--- src/rtl/alu_func_pkg.sv ---
// rtl/alu_func_pkg.sv - class, operation and function-code constants shared with the ALU control decoder
package alu_func_pkg;

  localparam logic [1:0] CLS_ALU    = 2'b00;
  localparam logic [1:0] CLS_MEM    = 2'b01;
  localparam logic [1:0] CLS_BRANCH = 2'b10;

  localparam logic [3:0] OP_ADD  = 4'b0000;
  localparam logic [3:0] OP_SUB  = 4'b0001;
  localparam logic [3:0] OP_AND  = 4'b0010;
  localparam logic [3:0] OP_OR   = 4'b0011;
  localparam logic [3:0] OP_XOR  = 4'b0100;
  localparam logic [3:0] OP_SLT  = 4'b0101;
  localparam logic [3:0] OP_SLL  = 4'b1000;
  localparam logic [3:0] OP_SRL  = 4'b1001;
  localparam logic [3:0] OP_SRA  = 4'b1010;
  localparam logic [3:0] OP_SLTU = 4'b1011;

  localparam logic [3:0] OP_LD   = 4'b0000;
  localparam logic [3:0] OP_ST   = 4'b0001;

  localparam logic [3:0] OP_BEQ  = 4'b0000;
  localparam logic [3:0] OP_BNE  = 4'b0001;
  localparam logic [3:0] OP_JMP  = 4'b0010;

  // 4'b1111 is reserved on the decoder side and never encoded.
  typedef enum logic [3:0] {
    FN_ADD  = 4'b0000,
    FN_SUB  = 4'b0001,
    FN_AND  = 4'b0010,
    FN_OR   = 4'b0011,
    FN_XOR  = 4'b0100,
    FN_SLT  = 4'b0101,
    FN_SLL  = 4'b0110,
    FN_SRL  = 4'b0111,
    FN_SRA  = 4'b1000,
    FN_SLTU = 4'b1001,
    FN_LD   = 4'b1010,
    FN_ST   = 4'b1011,
    FN_BEQ  = 4'b1100,
    FN_BNE  = 4'b1101,
    FN_JMP  = 4'b1110
  } func_t;

  typedef struct packed {
    logic  legal;
    func_t func;
  } enc_t;

  function automatic enc_t encode(input logic [1:0] fc2, input logic [3:0] fc4);
    enc_t r;
    r.legal = 1'b1;
    r.func  = FN_ADD;
    case (fc2)
      CLS_ALU: begin
        case (fc4)
          OP_ADD:  r.func = FN_ADD;
          OP_SUB:  r.func = FN_SUB;
          OP_AND:  r.func = FN_AND;
          OP_OR:   r.func = FN_OR;
          OP_XOR:  r.func = FN_XOR;
          OP_SLT:  r.func = FN_SLT;
          OP_SLL:  r.func = FN_SLL;
          OP_SRL:  r.func = FN_SRL;
          OP_SRA:  r.func = FN_SRA;
          OP_SLTU: r.func = FN_SLTU;
          default: r.legal = 1'b0;
        endcase
      end
      CLS_MEM: begin
        case (fc4)
          OP_LD:   r.func = FN_LD;
          OP_ST:   r.func = FN_ST;
          default: r.legal = 1'b0;
        endcase
      end
      CLS_BRANCH: begin
        case (fc4)
          OP_BEQ:  r.func = FN_BEQ;
          OP_BNE:  r.func = FN_BNE;
          OP_JMP:  r.func = FN_JMP;
          default: r.legal = 1'b0;
        endcase
      end
      default: r.legal = 1'b0;
    endcase
    return r;
  endfunction

endpackage

--- src/rtl/alu_enc_fifo.sv ---
// rtl/alu_enc_fifo.sv - DEPTH-entry function-code FIFO with flush and combinational head read
module alu_enc_fifo #(
  parameter int DEPTH = 4,
  parameter int WIDTH = 4,
  localparam int AW   = $clog2(DEPTH)
) (
  input  logic             clk,
  input  logic             rst,
  input  logic             push,
  input  logic [WIDTH-1:0] wdata,
  input  logic             pop,
  input  logic             flush,
  output logic [WIDTH-1:0] rdata,
  output logic             full,
  output logic             empty
);

  localparam logic [AW:0] FULL_CNT = (AW+1)'(DEPTH);

  logic [WIDTH-1:0] mem_q [DEPTH];
  logic [WIDTH-1:0] mem_d [DEPTH];
  logic [AW-1:0]    wr_ptr_q, wr_ptr_d;
  logic [AW-1:0]    rd_ptr_q, rd_ptr_d;
  logic [AW:0]      count_q, count_d;
  logic             do_push, do_pop;

  assign full  = (count_q == FULL_CNT);
  assign empty = (count_q == '0);
  assign rdata = mem_q[rd_ptr_q];

  // Flush wins over both ports; a full FIFO never accepts even if it pops this cycle.
  always_comb begin
    do_push  = push && !full && !flush;
    do_pop   = pop && !empty && !flush;
    mem_d    = mem_q;
    wr_ptr_d = wr_ptr_q;
    rd_ptr_d = rd_ptr_q;
    count_d  = count_q;
    if (flush) begin
      wr_ptr_d = '0;
      rd_ptr_d = '0;
      count_d  = '0;
    end else begin
      if (do_push) begin
        mem_d[wr_ptr_q] = wdata;
        wr_ptr_d        = wr_ptr_q + AW'(1);
      end
      if (do_pop) begin
        rd_ptr_d = rd_ptr_q + AW'(1);
      end
      case ({do_push, do_pop})
        2'b10:   count_d = count_q + (AW+1)'(1);
        2'b01:   count_d = count_q - (AW+1)'(1);
        default: count_d = count_q;
      endcase
    end
  end

  always_ff @(posedge clk) begin
    if (rst) begin
      for (int i = 0; i < DEPTH; i++) mem_q[i] <= '0;
      wr_ptr_q <= '0;
      rd_ptr_q <= '0;
      count_q  <= '0;
    end else begin
      mem_q    <= mem_d;
      wr_ptr_q <= wr_ptr_d;
      rd_ptr_q <= rd_ptr_d;
      count_q  <= count_d;
    end
  end

endmodule

--- src/rtl/alu_func_encoder.sv ---
// rtl/alu_func_encoder.sv - (class, op) to ALU function-code encoder with output FIFO and error pulse
// Optional saturating illegal-request counter enabled by ALU_FUNC_ENC_ERR_CNT_EN.
module alu_func_encoder
  import alu_func_pkg::*;
#(
  parameter int DEPTH = 4
) (
  input  logic       in_clk,
  input  logic       in_rst,
  input  logic       in_valid,
  output logic       out_ready,
  input  logic [1:0] in_fc2,
  input  logic [3:0] in_fc4,
  input  logic       in_flush,
  output logic       out_valid,
  input  logic       in_ready,
  output logic [3:0] out_func,
  output logic       out_err,
  output logic [7:0] out_err_cnt
);

  enc_t enc;
  logic accept, push, pop;
  logic full, empty;
  logic err_d, err_q;

  assign out_ready = !full;
  assign out_valid = !empty;
  assign out_err   = err_q;

  // Illegal pairs are consumed without a write but still flag, flush or not.
  always_comb begin
    enc    = encode(in_fc2, in_fc4);
    accept = in_valid && out_ready;
    push   = accept && enc.legal;
    pop    = out_valid && in_ready;
    err_d  = accept && !enc.legal;
  end

  alu_enc_fifo #(
    .DEPTH (DEPTH),
    .WIDTH (4)
  ) u_fifo (
    .clk   (in_clk),
    .rst   (in_rst),
    .push  (push),
    .wdata (enc.func),
    .pop   (pop),
    .flush (in_flush),
    .rdata (out_func),
    .full  (full),
    .empty (empty)
  );

  always_ff @(posedge in_clk) begin
    if (in_rst) err_q <= 1'b0;
    else        err_q <= err_d;
  end

`ifdef ALU_FUNC_ENC_ERR_CNT_EN
  logic [7:0] err_cnt_q, err_cnt_d;

  always_comb begin
    err_cnt_d = err_cnt_q;
    if (err_q && (err_cnt_q != 8'hFF)) err_cnt_d = err_cnt_q + 8'd1;
  end

  always_ff @(posedge in_clk) begin
    if (in_rst) err_cnt_q <= '0;
    else        err_cnt_q <= err_cnt_d;
  end

  assign out_err_cnt = err_cnt_q;
`else
  assign out_err_cnt = '0;
`endif

endmodule

--- config.mk ---
export PLATFORM = asap7
export DESIGN_NAME = alu_func_encoder
export DESIGN_NICKNAME = d
export VERILOG_FILES = /design/src/rtl/alu_func_pkg.sv /design/src/rtl/alu_enc_fifo.sv /design/src/rtl/alu_func_encoder.sv
export SDC_FILE = /design/constraint.sdc
export NUM_CORES = 1
export LEC_CHECK = 0
export BUFFER_PORTS_ARGS = -buffer_cell BUFx2_ASAP7_75t_R
export CAP_MARGIN = 5
export CORE_ASPECT_RATIO = 1.25
export CORE_UTILIZATION = 45
export CORNER = TC
export CTS_BUF_LIST = BUFx4_ASAP7_75t_R
export DETAILED_ROUTE_END_ITERATION = 7
export PLACE_DENSITY = 0.69
export SLEW_MARGIN = 20
export SYNTH_ARGS = -nofsm -noshare
export SYNTH_HDL_FRONTEND = slang
export SYNTH_SLANG_ARGS = --single-unit
--- constraint.sdc ---
# times in ps, capacitances in fF
create_clock -name in_clk -period 440 [get_ports in_clk]
set_input_delay 0 -clock in_clk [delete_from_list [all_inputs] [get_ports in_clk]]
set_output_delay 0 -clock in_clk [all_outputs]
set_load 10 [all_outputs]
Word level (Yosys, flattened, before mapping)
Index checks and enable logic that the tools add are counted.
Storage, ports and cells
  bits in registers: 24
  output and inout bits: 15
  word-level logic and storage cells: 69
  bits of input ports: 11
Cells by class
  $lt $le $gt $ge: 3
  bitwise operators: 3
  add/subtract/negate cells: 4
  mux-type cells: 15
  equal/unequal tests: 14
  reduce and logical (&&, ||, !) cells: 22
Operators by type and width (count)
  4-bit one-hot mux with 9 select lines: 1
  4-bit one-hot mux with 3 select lines: 2
  16-bit bitwise mux: 1
  4-bit equality test, second input constant: 4
  4-bit 2-to-1 mux: 3
  10-bit OR reduction: 1
  1-bit logical AND: 9
  4-bit binary-select mux with 2-bit select: 1
  4-bit demux with 2-bit select: 1
  4-bit by 2-bit equality test with 1-bit output, second input constant: 2
  4-bit by 3-bit equality test with 1-bit output, second input constant: 2
  4-bit one-hot mux with 2 select lines: 1
  3-bit greater-or-equal comparator, second input constant: 2
  2-bit NOT with 3-bit output: 2
  3-bit one-hot mux with 2 select lines: 1
  2-bit by 1-bit adder with 2-bit output, second input constant: 2
  2-bit by 1-bit equality test with 1-bit output, second input constant: 2
  2-bit equality test, second input constant: 2
  4-bit by 1-bit equality test with 1-bit output, second input constant: 1
  1-bit logical NOT: 4
  4-bit logical NOT: 1
  2-bit OR reduction: 2
  3-bit by 1-bit adder with 3-bit output, second input constant: 1
  3-bit equality test, second input constant: 1
  other kinds (10): 12

Longest topological paths before layout
Gate-level depths: netlist of the first run.
  word-level depth: 9
  mapped depth: 6
  depth with buffers taken out: 5

Hierarchy
A second synthesis of the first run with hierarchy kept.
Second synthesis, totals
  cells, all modules: 201
  area total of the unflattened synthesis: 24.830 µm²
By module, submodules not included
  alu_enc_fifo: area each 19.464 µm², times used 1, seq. area each 6.707 µm², cells an instance 146
  alu_func_encoder: area each 5.365 µm², times used 1, seq. area each 0.292 µm², cells an instance 55

Worst setup path after synthesis of the first run
No wires, ideal clock.
  path type: reg2reg
  start point: register u_fifo.count_q[0]
  end point: register u_fifo.mem_q[11] (netlist name)
  stages on the path, launching flop included: 6
  buffers on the path: 0
  clock period less this slack: 245.8 ps
  setup slack: 194.2 ps
  data arrival time: 227.1 ps
  library setup time: 18.7 ps
  required time: 421.3 ps
  path through: DFFHQNx1 -> NAND2x1 -> OA211x2 -> AND5x1 -> AO21x1 -> OA21x2
On the way
  word-level cells in the longest chain between the ends: 7
Ends and longest elaborated chain
  from (decl): RTL line alu_enc_fifo.sv:24  | logic [AW:0] count_q, count_d;
  from (signal assigned): RTL line alu_enc_fifo.sv:69  | count_q <= count_d;
  3-bit equality test *: RTL line alu_enc_fifo.sv:27  | assign full = (count_q == FULL_CNT);
  1-bit logical NOT *: RTL line alu_enc_fifo.sv:33, alu_func_encoder.sv:27
  1-bit logical AND: RTL line alu_func_encoder.sv:34  | accept = in_valid && out_ready;
  1-bit logical AND: RTL line alu_func_encoder.sv:35  | push = accept && enc.legal;
  1-bit logical AND * (2 in series): RTL line alu_enc_fifo.sv:33  | do_push = push && !full && !flush;
  2-bit AND reduction (no source line) *
  to (signal assigned): RTL line alu_enc_fifo.sv:66  | mem_q <= mem_d;
  to (decl): RTL line alu_enc_fifo.sv:20  | logic [WIDTH-1:0] mem_q [DEPTH];
Every way passes the cells marked *; elsewhere a longest branch is shown, timed or not.
A chain may end at the register's enable or synchronous reset.

Worst setup path after layout of the first run
  start point: register u_fifo.rd_ptr_q[1]
  end point: output port out_func[0]
On the way
  word-level cells in the longest chain between the ends: 4
Ends and longest elaborated chain
  from (decl): RTL line alu_enc_fifo.sv:23  | logic [AW-1:0] rd_ptr_q, rd_ptr_d;
  from (signal assigned): RTL line alu_enc_fifo.sv:68  | rd_ptr_q <= rd_ptr_d;
  2-bit NOT with 3-bit output (implied by the code): RTL line alu_enc_fifo.sv:29  | assign rdata = mem_q[rd_ptr_q];
  4-bit binary-select mux with 2-bit select: RTL line alu_enc_fifo.sv:29
  4-bit 2-to-1 mux (implied by the code) (2 in series): RTL line alu_enc_fifo.sv:29
  to (decl): RTL line alu_func_encoder.sv:17  | output logic [3:0] out_func,
Every way passes these cells. The select of a mux whose other input is x is not followed.

==> results of run 1 <==
## final cells by class
type                            instances  area share, %
Multi-Input combinational cell        122           52.5
Sequential cell                        24           27.4
Tap cell                               58           6.61
Timing Repair Buffer                   23           6.56
Inverter                               26           4.45
Tie cell                                8           1.37
Clock buffer                            3           1.20
## sequential cells by signal (all words and copies together) (netlist names)
signal	flops
out_err	1
u_fifo.count_q	3
u_fifo.mem_q	16
u_fifo.wr_ptr_q	2
u_fifo.rd_ptr_q	2
## where the power goes
group          switching (mW)  leakage [nW]  internal [mW]
Combinational          0.0151          17.0        0.00694
Clock                  0.0180         0.358         0.0125
Sequential           0.000315          5.26         0.0646
Total                  0.0335          22.6         0.0841
## cell usage after synthesis
cell type / count
INVx1: 26
AO211x2: 1
OR3x2: 2
AND5x1: 2
BUFx2: 14
OAI21x1: 11
NOR2x1: 3
DFFHQNx1: 24
TIELOx1: 1
OR2x2: 2
AND5x2: 2
OA211x2: 6
AOI211x1: 2
AO21x1: 17
MAJx2: 1
OR5x1: 1
BUFx6f: 2
OR4x1: 3
AND2x2: 5
OR4x2: 1
NOR3x1: 5
BUFx3: 1
OR3x1: 20
NAND2x1: 11
NAND3x1: 3
AND3x1: 2
OA21x2: 14
AOI21x1: 1
AND4x1: 2
XNOR2x2: 4
AO31x2: 1
## cells in the final DEF (no fill, tap or decap), types with 5 or more instances in the layout
| master | instances |
|---|---|
| OR3x1 | 20 |
| INVx1 | 26 |
| OA211x2 | 6 |
| NOR3x1 | 5 |
| OA21x2 | 14 |
| NAND2x1 | 11 |
| AND2x2 | 5 |
| DFFHQNx1 | 24 |
| OAI21x1 | 11 |
| TIELOx1 | 8 |
| BUFx2 | 23 |
| AO21x1 | 17 |
## metrics by stage
| stage | worst slack, ps | hold slack, ps | cell area (um^2) | cells |
|---|---|---|---|---|
| 2_1_floorplan | 194 | -3.53 | 23.3 | 197 |
| 3_3_place_gp | 186 | 22.3 | 24.8 | 255 |
| 3_5_place_dp | 181 | 23.1 | 24.8 | 255 |
| 4_1_cts | 149 | 0.164 | 25.6 | 264 |
| 5_1_grt | 140 | 1.49 | 25.6 | 264 |
| 6_report | 150 | 0.376 | 25.6 | 264 |
## critical path, stage by stage, from the launching register on
cell	delay [ps]
DFFHQNx1	118
NOR2x1	31
AO21x1	27
AO21x1	21
BUFx2	36
## how the worst min path moves through the flow
stage | start | cells past startpoint | slack (ps) | endpoint
5_1_grt | in_valid | 4 | 1 | out_err
6_report | in_ready | 4 | 0.4 | u_fifo.rd_ptr_q[1]
2_1_floorplan | in_flush | 1 | -4 | u_fifo.count_q[1]
3_3_place_gp | in_flush | 2 | 22 | u_fifo.count_q[1]
3_5_place_dp | in_flush | 2 | 23 | u_fifo.count_q[1]
4_1_cts | in_ready | 4 | 0.2 | u_fifo.rd_ptr_q[1]
## repair_timing
action | CTS | global route
hold buffers | 6 | 0
endpoints found under the hold margin | 14 | 0
setup buffers | 0 | 0
setup endpoints to repair | 0 | 0
## layer usage
metal  routed length, um  part of all wire [%]  global-route usage (%)  vias to the layer above
M1                     -                     -                       -                      673
M2                   147                    39                    12.4                      833
M3                   192                    51                    11.7                       52
M4                    19                   5.1                    1.57                       15
M5                    15                   4.0                    2.31                        0
M6                     0                     0                       0                        0
M7                     0                     0                       0                        -
## cell families after synthesis
group / count (synthesis) / share of synthesized area (%)
other cells: 1 / 0.190
fa+ha+maj: 1 / 0.571
simple gates: 64 / 29.6
buf+inv: 43 / 11.0
compound gates: 53 / 25.4
xor+xnor: 4 / 2.79
flops: 24 / 30.4
==> impl_metrics.csv, run 1 <==
group,metric,value,unit
cells_and_area,post-route-util,51.7,%
die,die-area,83.9,um^2
worst_setup_path,crit_type,"flip-flop to output port",
worst_setup_path,r2r_slack,182,ps
synth,synth.largest_area_cell,"DFFHQNx1",
route,viasPerCell,5.96,
cts,htreeDepth,1,
cells_and_area,multi_input_area,13.4,um^2
cells_and_area,diodes,0,
sta,fin_skew,2.87,ps
grt,track_usage,5.76,%
die,rows,29,
die,die_h,9.99,um
worst_setup_path,endpoint,"out_func[0]",
cts,insertion_delay,53,ps
min_path,hp-class,"input pin to flip-flop",
cells_and_area,fillerInstances,272,
run,drv_cap,0,
grt,grt_pass1_wl,625,um
place,gp_congestion,0.521,
cts,cts.sinks,24,
die,initial_utilization,46.5,%
die,io-pin-count,26,
synth,syn_avg_cell_area,0.121,um^2
cells_and_area,area_delta_synth_final,11.2,%
place,io_buffers,17,
synth,syn_inst,190,
synth,yosys_warnings,1,
cts,clk_path_buf_depth,2,
cts,cts.clk_slew.worst_paths,24,ps
worst_setup_path,r2r_end,"u_fifo.mem_q[11]",
route,drt_wl_total,374,um
worst_setup_path,cp-start-kind,"flip-flop",
route,firstDrtPassIters,3,
sta,max_freq,3440,MHz
sta,slew_headroom,52.1,%
synth,syn-cell-area,23.0,um^2
synth,ys_top_cells_by_area,"DFFHQNx1 30%, OR3x1 7.6%, AO21x1 6.5%",
cells_and_area,nNetsFinal,219,
route,ant_nets,0,
route,num_vias,1573,
grt,grt_max_degree,19,
synth,synth_cell_types,31,
sta,worst_slew_pin_slew,153,ps
die,fp.dieW,8.39,um
worst_setup_path,end_kind,"output port",
power,p_leak,22.6,nW
cts,cts_buffers,3,
sta,period_share,66.0,%
power,powerDensity,4600,nW/um^2
synth,yosysTopAreaCellShare,30.4,%
place,dpl.hpwl,290,um
route,wire_per_inst,1.42,um
worst_setup_path,ff2ff_path_depth,5,
power,power,0.118,mW
worst_setup_path,arrival,290,ps
worst_setup_path,crit_start,"u_fifo.rd_ptr_q[1]",
sta,rsz0062_at_grt,"false",
cts,ctsResizeCount,0,
grt,gr-total-overflow,0,
sta,final-setup-viol-count,0,
sta,final.setup.tns,0,ps
power,peakVddDrop,0.00136,V
worst_setup_path,rr_startpoint,"u_fifo.count_q[0]",
cts,cts_tree,"built",
route,drt_iter0_markers,33,
route,drcViolationCount,0,
cells_and_area,seq_area,7.00,um^2
die,core_area,49.5,um^2
synth,ys_seq_area_share,30.4,%
cells_and_area,drive_gt1_share,31.6,%
sta,maxSlewViolCount,0,
status,outcome,"complete, no violations",
synth,yosys_register_bits,24,
cts,clockRootBuffer,"BUFx4",
sta,hold_violations,0,
grt,grt_pass1_vias,1474,
worst_setup_path,cp.required,440,ps
sta,period_needed,290,ps
worst_setup_path,crit_fanout,18,
(Power assumes the default switching activity.)
==> inputs of run 2 (changes only) <==
- clock period: 440 -> 270 ps (I/O delays scaled with it)
==> impl_metrics.csv, run 2 (same netlist as run 1, synthesis figures left out) <==
group,metric,value,unit
status,outcome,"finished, violations left",
status,violations,"hold timing",
place,gp_congestion,0.530,
die,die_h,9.99,um
die,initial_utilization,46.5,%
route,viasPerCell,6.07,
route,firstDrtPassIters,2,
sta,maxSlewViolCount,0,
power,combPwrFrac,18.9,%
die,core_area,49.5,um^2
cells_and_area,drive_gt1_share,33.2,%
sta,period_share,97.8,%
cells_and_area,final_common_cell,"INVx1",
grt,track_usage,6.13,%
sta,worst_slew_pin_slew,80.4,ps
power,powerDensity,7410,nW/um^2
die,rows,29,
cts,cts_buffers,3,
place,io_buffers,17,
cells_and_area,largest_reg_flops,16,
grt,m4_usage,1.37,%
grt,busiest_layer,"M3",
power,power,0.193,mW
power,peakVddDrop,0.00230,V
cts,cts.clk_slew.worst_paths,26,ps
worst_setup_path,arrival,264,ps
grt,grt_max_degree,18,
route,drcViolationCount,0,
worst_setup_path,crit_fanout,16,
min_path,hp-class,"input pin to flip-flop",
cells_and_area,largest_register,"u_fifo.mem_q",
grt,gr-total-overflow,0,
sta,rsz0062_at_grt,"false",
sta,max_freq,3790,MHz
power,clockPowerShare,26.4,%
cts,clk_path_buf_depth,2,
cells_and_area,reg_top3,"u_fifo.mem_q: 16 flops, u_fifo.count_q: 3 flops",
sta,holdWs,-2.51,ps
worst_setup_path,cp.required,270,ps
cts,insertion_delay,53,ps
power,switching_share,28.9,%
route,ant_nets,0,
route,num_vias,1632,
power,internal_power,0.137,mW
cells_and_area,post-route-util,52.6,%
power,seqPwrFrac,54.7,%
die,die-area,83.9,um^2
sta,fin_skew,3.51,ps
cells_and_area,fin_area,26.0,um^2
cts,clockRootBuffer,"BUFx4",
grt,grt_pass1_vias,1559,
die,io-pin-count,26,
sta,final-setup-viol-count,0,
worst_setup_path,crit_type,"flip-flop to output port",
power,p_leak,23.7,nW
cts,cts.sinks,24,
place,placed_cell_area,25.2,um^2
cells_and_area,final_cell_count_no_fill,269,
sta,period_needed,264,ps
cts,cts_tree,"built",
place,dpl.hpwl,311,um
worst_setup_path,cp-start-kind,"flip-flop",
sta,final.setup.tns,0,ps
grt,grt_pass1_wl,669,um
die,fp.dieW,8.39,um
route,drt_wl_total,395,um
cells_and_area,nNetsFinal,224,
cells_and_area,final_cell_mix,"26 x INVx1, 24 x DFFHQNx1, 23 x BUFx2",
sta,hold_violations,1,
grt,gr-usage-m3,13.2,%
cells_and_area,area_delta_synth_final,13.3,%
grt,use_m2,12.8,%
run,drv_cap,0,
cts,htreeDepth,1,
route,drt_iter0_markers,37,
sta,slew_headroom,74.9,%
route,wire_per_inst,1.47,um
worst_setup_path,end_kind,"output port",
power,switching_power,0.0559,mW
place,dp_cells,259,
cells_and_area,diodes,0,
-- run 2: changes by cell type in the layout (fill, tap and decap cells not counted) --
| cell | delta |
|---|---|
| BUFx4f | +1 |
| BUFx3 | +4 |
-- run 2: timing repair --
action | 4_1_cts | 5_1_grt
hold buffers | 6 | 0
setup buffers | 0 | 1
resized for setup | 0 | 1
endpoints found under the setup margin | 0 | 4
endpoints found under the hold margin | 13 | 0
-- run 2: worst paths after layout --
check / startpoint / endpoint / slack [ps] / cells after the start
setup reg to reg: u_fifo.count_q[0] / u_fifo.count_q[1] / 27 / 6
hold reg to reg: u_fifo.mem_q[0] / u_fifo.mem_q[0] / 63 / 2
setup / recovery: u_fifo.rd_ptr_q[1] / out_func[0] / 6 / 5
hold / removal: in_ready / u_fifo.rd_ptr_q[1] / -3 / 4
-- run 2: through the flow --
step	worst slack (ps)	hold slack [ps]
5_1_grt	0.832	0.992
2_1_floorplan	24.2	-3.53
3_3_place_gp	35.8	23.1
6_report	5.97	-2.51
4_1_cts	0.528	0.0792
3_5_place_dp	32.6	23.8
-- run 2: cell type report --
class | instances | area [um^2]
tap | 58 | 1.69
inverter | 26 | 1.14
timing repair buffer | 28 | 2.14
sequential | 24 | 7.00
clock buffer | 3 | 0.306
fill | 281 | 23.4
multi-input combinational | 122 | 13.4
tie | 8 | 0.350
-- run 2: worst max-delay path, stage by stage, from the launching register on --
cell	delay [ps]
DFFHQNx1	64
BUFx4f	35
NAND2x1	12
OA211x2	36
AO21x1	23
BUFx2	35
-- run 2: power groups by stage --
stage | Sequential, mW | Clock [mW] | Combinational (mW)
after floorplan | 0.110 | 0 | 0.0331
after global placement | 0.110 | 0 | 0.0351
after detailed placement | 0.110 | 0 | 0.0353
after CTS | 0.106 | 0.0513 | 0.0365
after global routing | 0.106 | 0.0544 | 0.0380
final | 0.106 | 0.0509 | 0.0365
-- run 2: metal layers --
metal  wire length (um)  part of all wire, %
M2                  149                   38
M3                  204                   52
M4                   25                  6.3
M5                   15                  3.8
M6                    0                    0
M7                    0                    0
==> inputs of run 3 (changes only) <==
- ABC_AREA: default -> 1
- clock period: 270 -> 300 ps (I/O delays scaled with it)
==> impl_metrics.csv, run 3 <==
group,metric,value,unit
cells_and_area,largest_reg_flops,16,
synth,synthTopCellsByCount,"55 x NAND2x1, 37 x INVx1, 24 x DFFHQNx1",
place,placed_cell_area,26.3,um^2
worst_setup_path,crit_chain,"INVx1, AO21x1, AO21x1, NAND2x1, BUFx2",
synth,ys_seq_area_share,29.3,%
die,io-pin-count,26,
synth,synth_most_common_cell,"NAND2x1",
route,firstDrtPassIters,2,
cells_and_area,area_delta_synth_final,13.1,%
power,switching_share,30.6,%
grt,grt_pass1_vias,1576,
synth,synthArstFlopShare,0,%
status,outcome,"complete, no violations",
worst_setup_path,cp-start-kind,"flip-flop",
place,dpl.hpwl,295,um
power,power,0.177,mW
cts,clockRootBuffer,"BUFx4",
sta,period_needed,273,ps
sta,holdWs,2.67,ps
cts,htreeDepth,1,
power,internal_power,0.123,mW
worst_setup_path,end_kind,"output port",
grt,grt_pass1_wl,655,um
place,dp_cells,288,
sta,slew_headroom,64.0,%
cells_and_area,largest_register,"u_fifo.mem_q",
cells_and_area,fin_area,27.0,um^2
cts,insertion_delay,54,ps
synth,syn_avg_cell_area,0.110,um^2
synth,synth_cell_types,25,
route,ant_nets,0,
cts,cts.sinks,24,
worst_setup_path,cp_slowest_cell,"DFFHQNx1",
die,initial_utilization,47.1,%
sta,final.setup.tns,0,ps
cells_and_area,final_cell_mix,"55 x NAND2x1, 37 x INVx1, 24 x DFFHQNx1",
power,combPwrFrac,18.1,%
cts,cts.clk_slew.worst_paths,26,ps
power,seqPwrFrac,53.6,%
power,switching_power,0.0542,mW
cells_and_area,fillerInstances,304,
die,core_area,50.7,um^2
route,drt_iter0_markers,59,
worst_setup_path,arrival,273,ps
grt,track_usage,6.09,%
sta,hold_violations,0,
cells_and_area,post-route-util,53.2,%
power,peakVddDrop,0.00187,V
cells_and_area,final_cell_count_no_fill,297,
power,p_leak,23.8,nW
grt,gr-total-overflow,0,
route,wire_per_inst,1.25,um
synth,yosys_warnings,1,
run,drv_cap,0,
worst_setup_path,cp.required,300,ps
worst_setup_path,crit_type,"flip-flop to output port",
route,drt-m2-wl,145,um
worst_setup_path,cpMostUsedCell,"AO21x1",
min_path,hp-class,"input pin to flip-flop",
synth,syn-cell-area,23.9,um^2
route,m4_length,23,um
power,clockPowerShare,28.3,%
worst_setup_path,slowest_delay,78,ps
route,num_vias,1571,
sta,worst_slew_pin_slew,115,ps
synth,yosys_register_bits,24,
sta,max_freq,3670,MHz
cells_and_area,reg_top3,"u_fifo.mem_q: 16 flops, u_fifo.count_q: 3 flops",
die,die_h,10.1,um
cells_and_area,final_common_cell,"NAND2x1",
synth,synth.largest_area_cell,"DFFHQNx1",
synth,ys_top_cells_by_area,"DFFHQNx1 29%, NAND2x1 20%, AOI21x1 9.8%",
die,rows,29,
route,viasPerCell,5.29,
cells_and_area,drive_gt1_share,21.3,%
die,fp.dieW,8.52,um
route,drt_wl_total,371,um
synth,synthFlopType,"DFFHQNx1",
worst_setup_path,crit_fanout,7,
cells_and_area,diodes,0,
cts,cts_buffers,3,
sta,period_share,90.9,%
sta,fin_ws,27.3,ps
grt,grt_max_degree,19,
route,wl_m3,182,um
place,dp_slack,39.3,ps
sta,fin_skew,1.94,ps
sta,rsz0062_at_grt,"false",
synth,syn_inst,217,
place,gp_congestion,0.495,
cts,clk_path_buf_depth,2,
cts,cts_tree,"built",
die,die-area,86.4,um^2
sta,final-setup-viol-count,0,
power,powerDensity,6570,nW/um^2
route,drcViolationCount,0,
place,io_buffers,17,
synth,yosysTopAreaCellShare,29.3,%
sta,maxSlewViolCount,0,
cells_and_area,nNetsFinal,251,
## run 3: changes by cell type after synthesis, sizes merged, moves of 8 or more
cell,change
NAND2,+46
AND3,+8
NOR2,+8
OR3,-17
INV,+13
AOI21,+19
OA21,-8
## run 3: kinds of logic after synthesis
family | after synthesis | share of synthesized area, %
DFF | 24 | 29.3
other | 1 | 0.183
and+or+nand+nor | 89 | 36.5
AOI/OAI and AO/OA | 52 | 22.8
buffers and inverters | 51 | 11.2
## run 3: worst paths after layout
kind / cells past startpoint / startpoint / slack (ps) / to
setup / recovery: 5 / u_fifo.rd_ptr_q[0] / 27 / out_func[3]
hold / removal: 5 / in_ready / 3 / u_fifo.rd_ptr_q[1]
setup reg to reg: 8 / u_fifo.count_q[2] / 38 / u_fifo.mem_q[1]
hold reg to reg: 3 / u_fifo.mem_q[2] / 71 / u_fifo.mem_q[2]
## run 3: critical path, delay by kind of cell (launching register included)
family / cells / cell delay [ps]
compound gates: 2 / 54
buf+inv: 2 / 72
flops: 1 / 78
simple gates: 1 / 13
## run 3: final cells by class
| class | count | area, um^2 | area share, % |
|---|---|---|---|
| inverters | 39 | 1.74 | 6.42 |
| tie cells | 8 | 0.350 | 1.30 |
| clock inverters | 1 | 0.0729 | 0.270 |
| multi-input cells | 141 | 14.2 | 52.5 |
| repair buffers | 23 | 1.69 | 6.26 |
| clock buffers | 3 | 0.306 | 1.13 |
| well taps | 58 | 1.69 | 6.26 |
| flip-flops and latches | 24 | 7.00 | 25.9 |
## run 3: power by group through the flow
| stage | clock network, mW | logic (mW) | registers, mW |
|---|---|---|---|
| 2_1_floorplan | 0 | 0.0279 | 0.0993 |
| 3_3_place_gp | 0 | 0.0311 | 0.0994 |
| 3_5_place_dp | 0 | 0.0311 | 0.0994 |
| 4_1_cts | 0.0511 | 0.0322 | 0.0952 |
| 5_1_grt | 0.0532 | 0.0336 | 0.0952 |
| 6_report | 0.0501 | 0.0321 | 0.0952 |
## run 3: routing by layer
layer / GRT usage (%) / part of all wire [%]
M2: 12.9 / 39
M3: 12.0 / 49
M4: 1.55 / 6.2
M5: 3.26 / 5.1
M6: 0 / 0
M7: 0 / 0
## run 3: timing repair
| item | 4_1_cts | 5_1_grt |
|---|---|---|
| endpoints found under the hold margin | 23 | 0 |
| hold buffers | 5 | 0 |
| setup buffers | 0 | 0 |
| resized for setup | 0 | 0 |
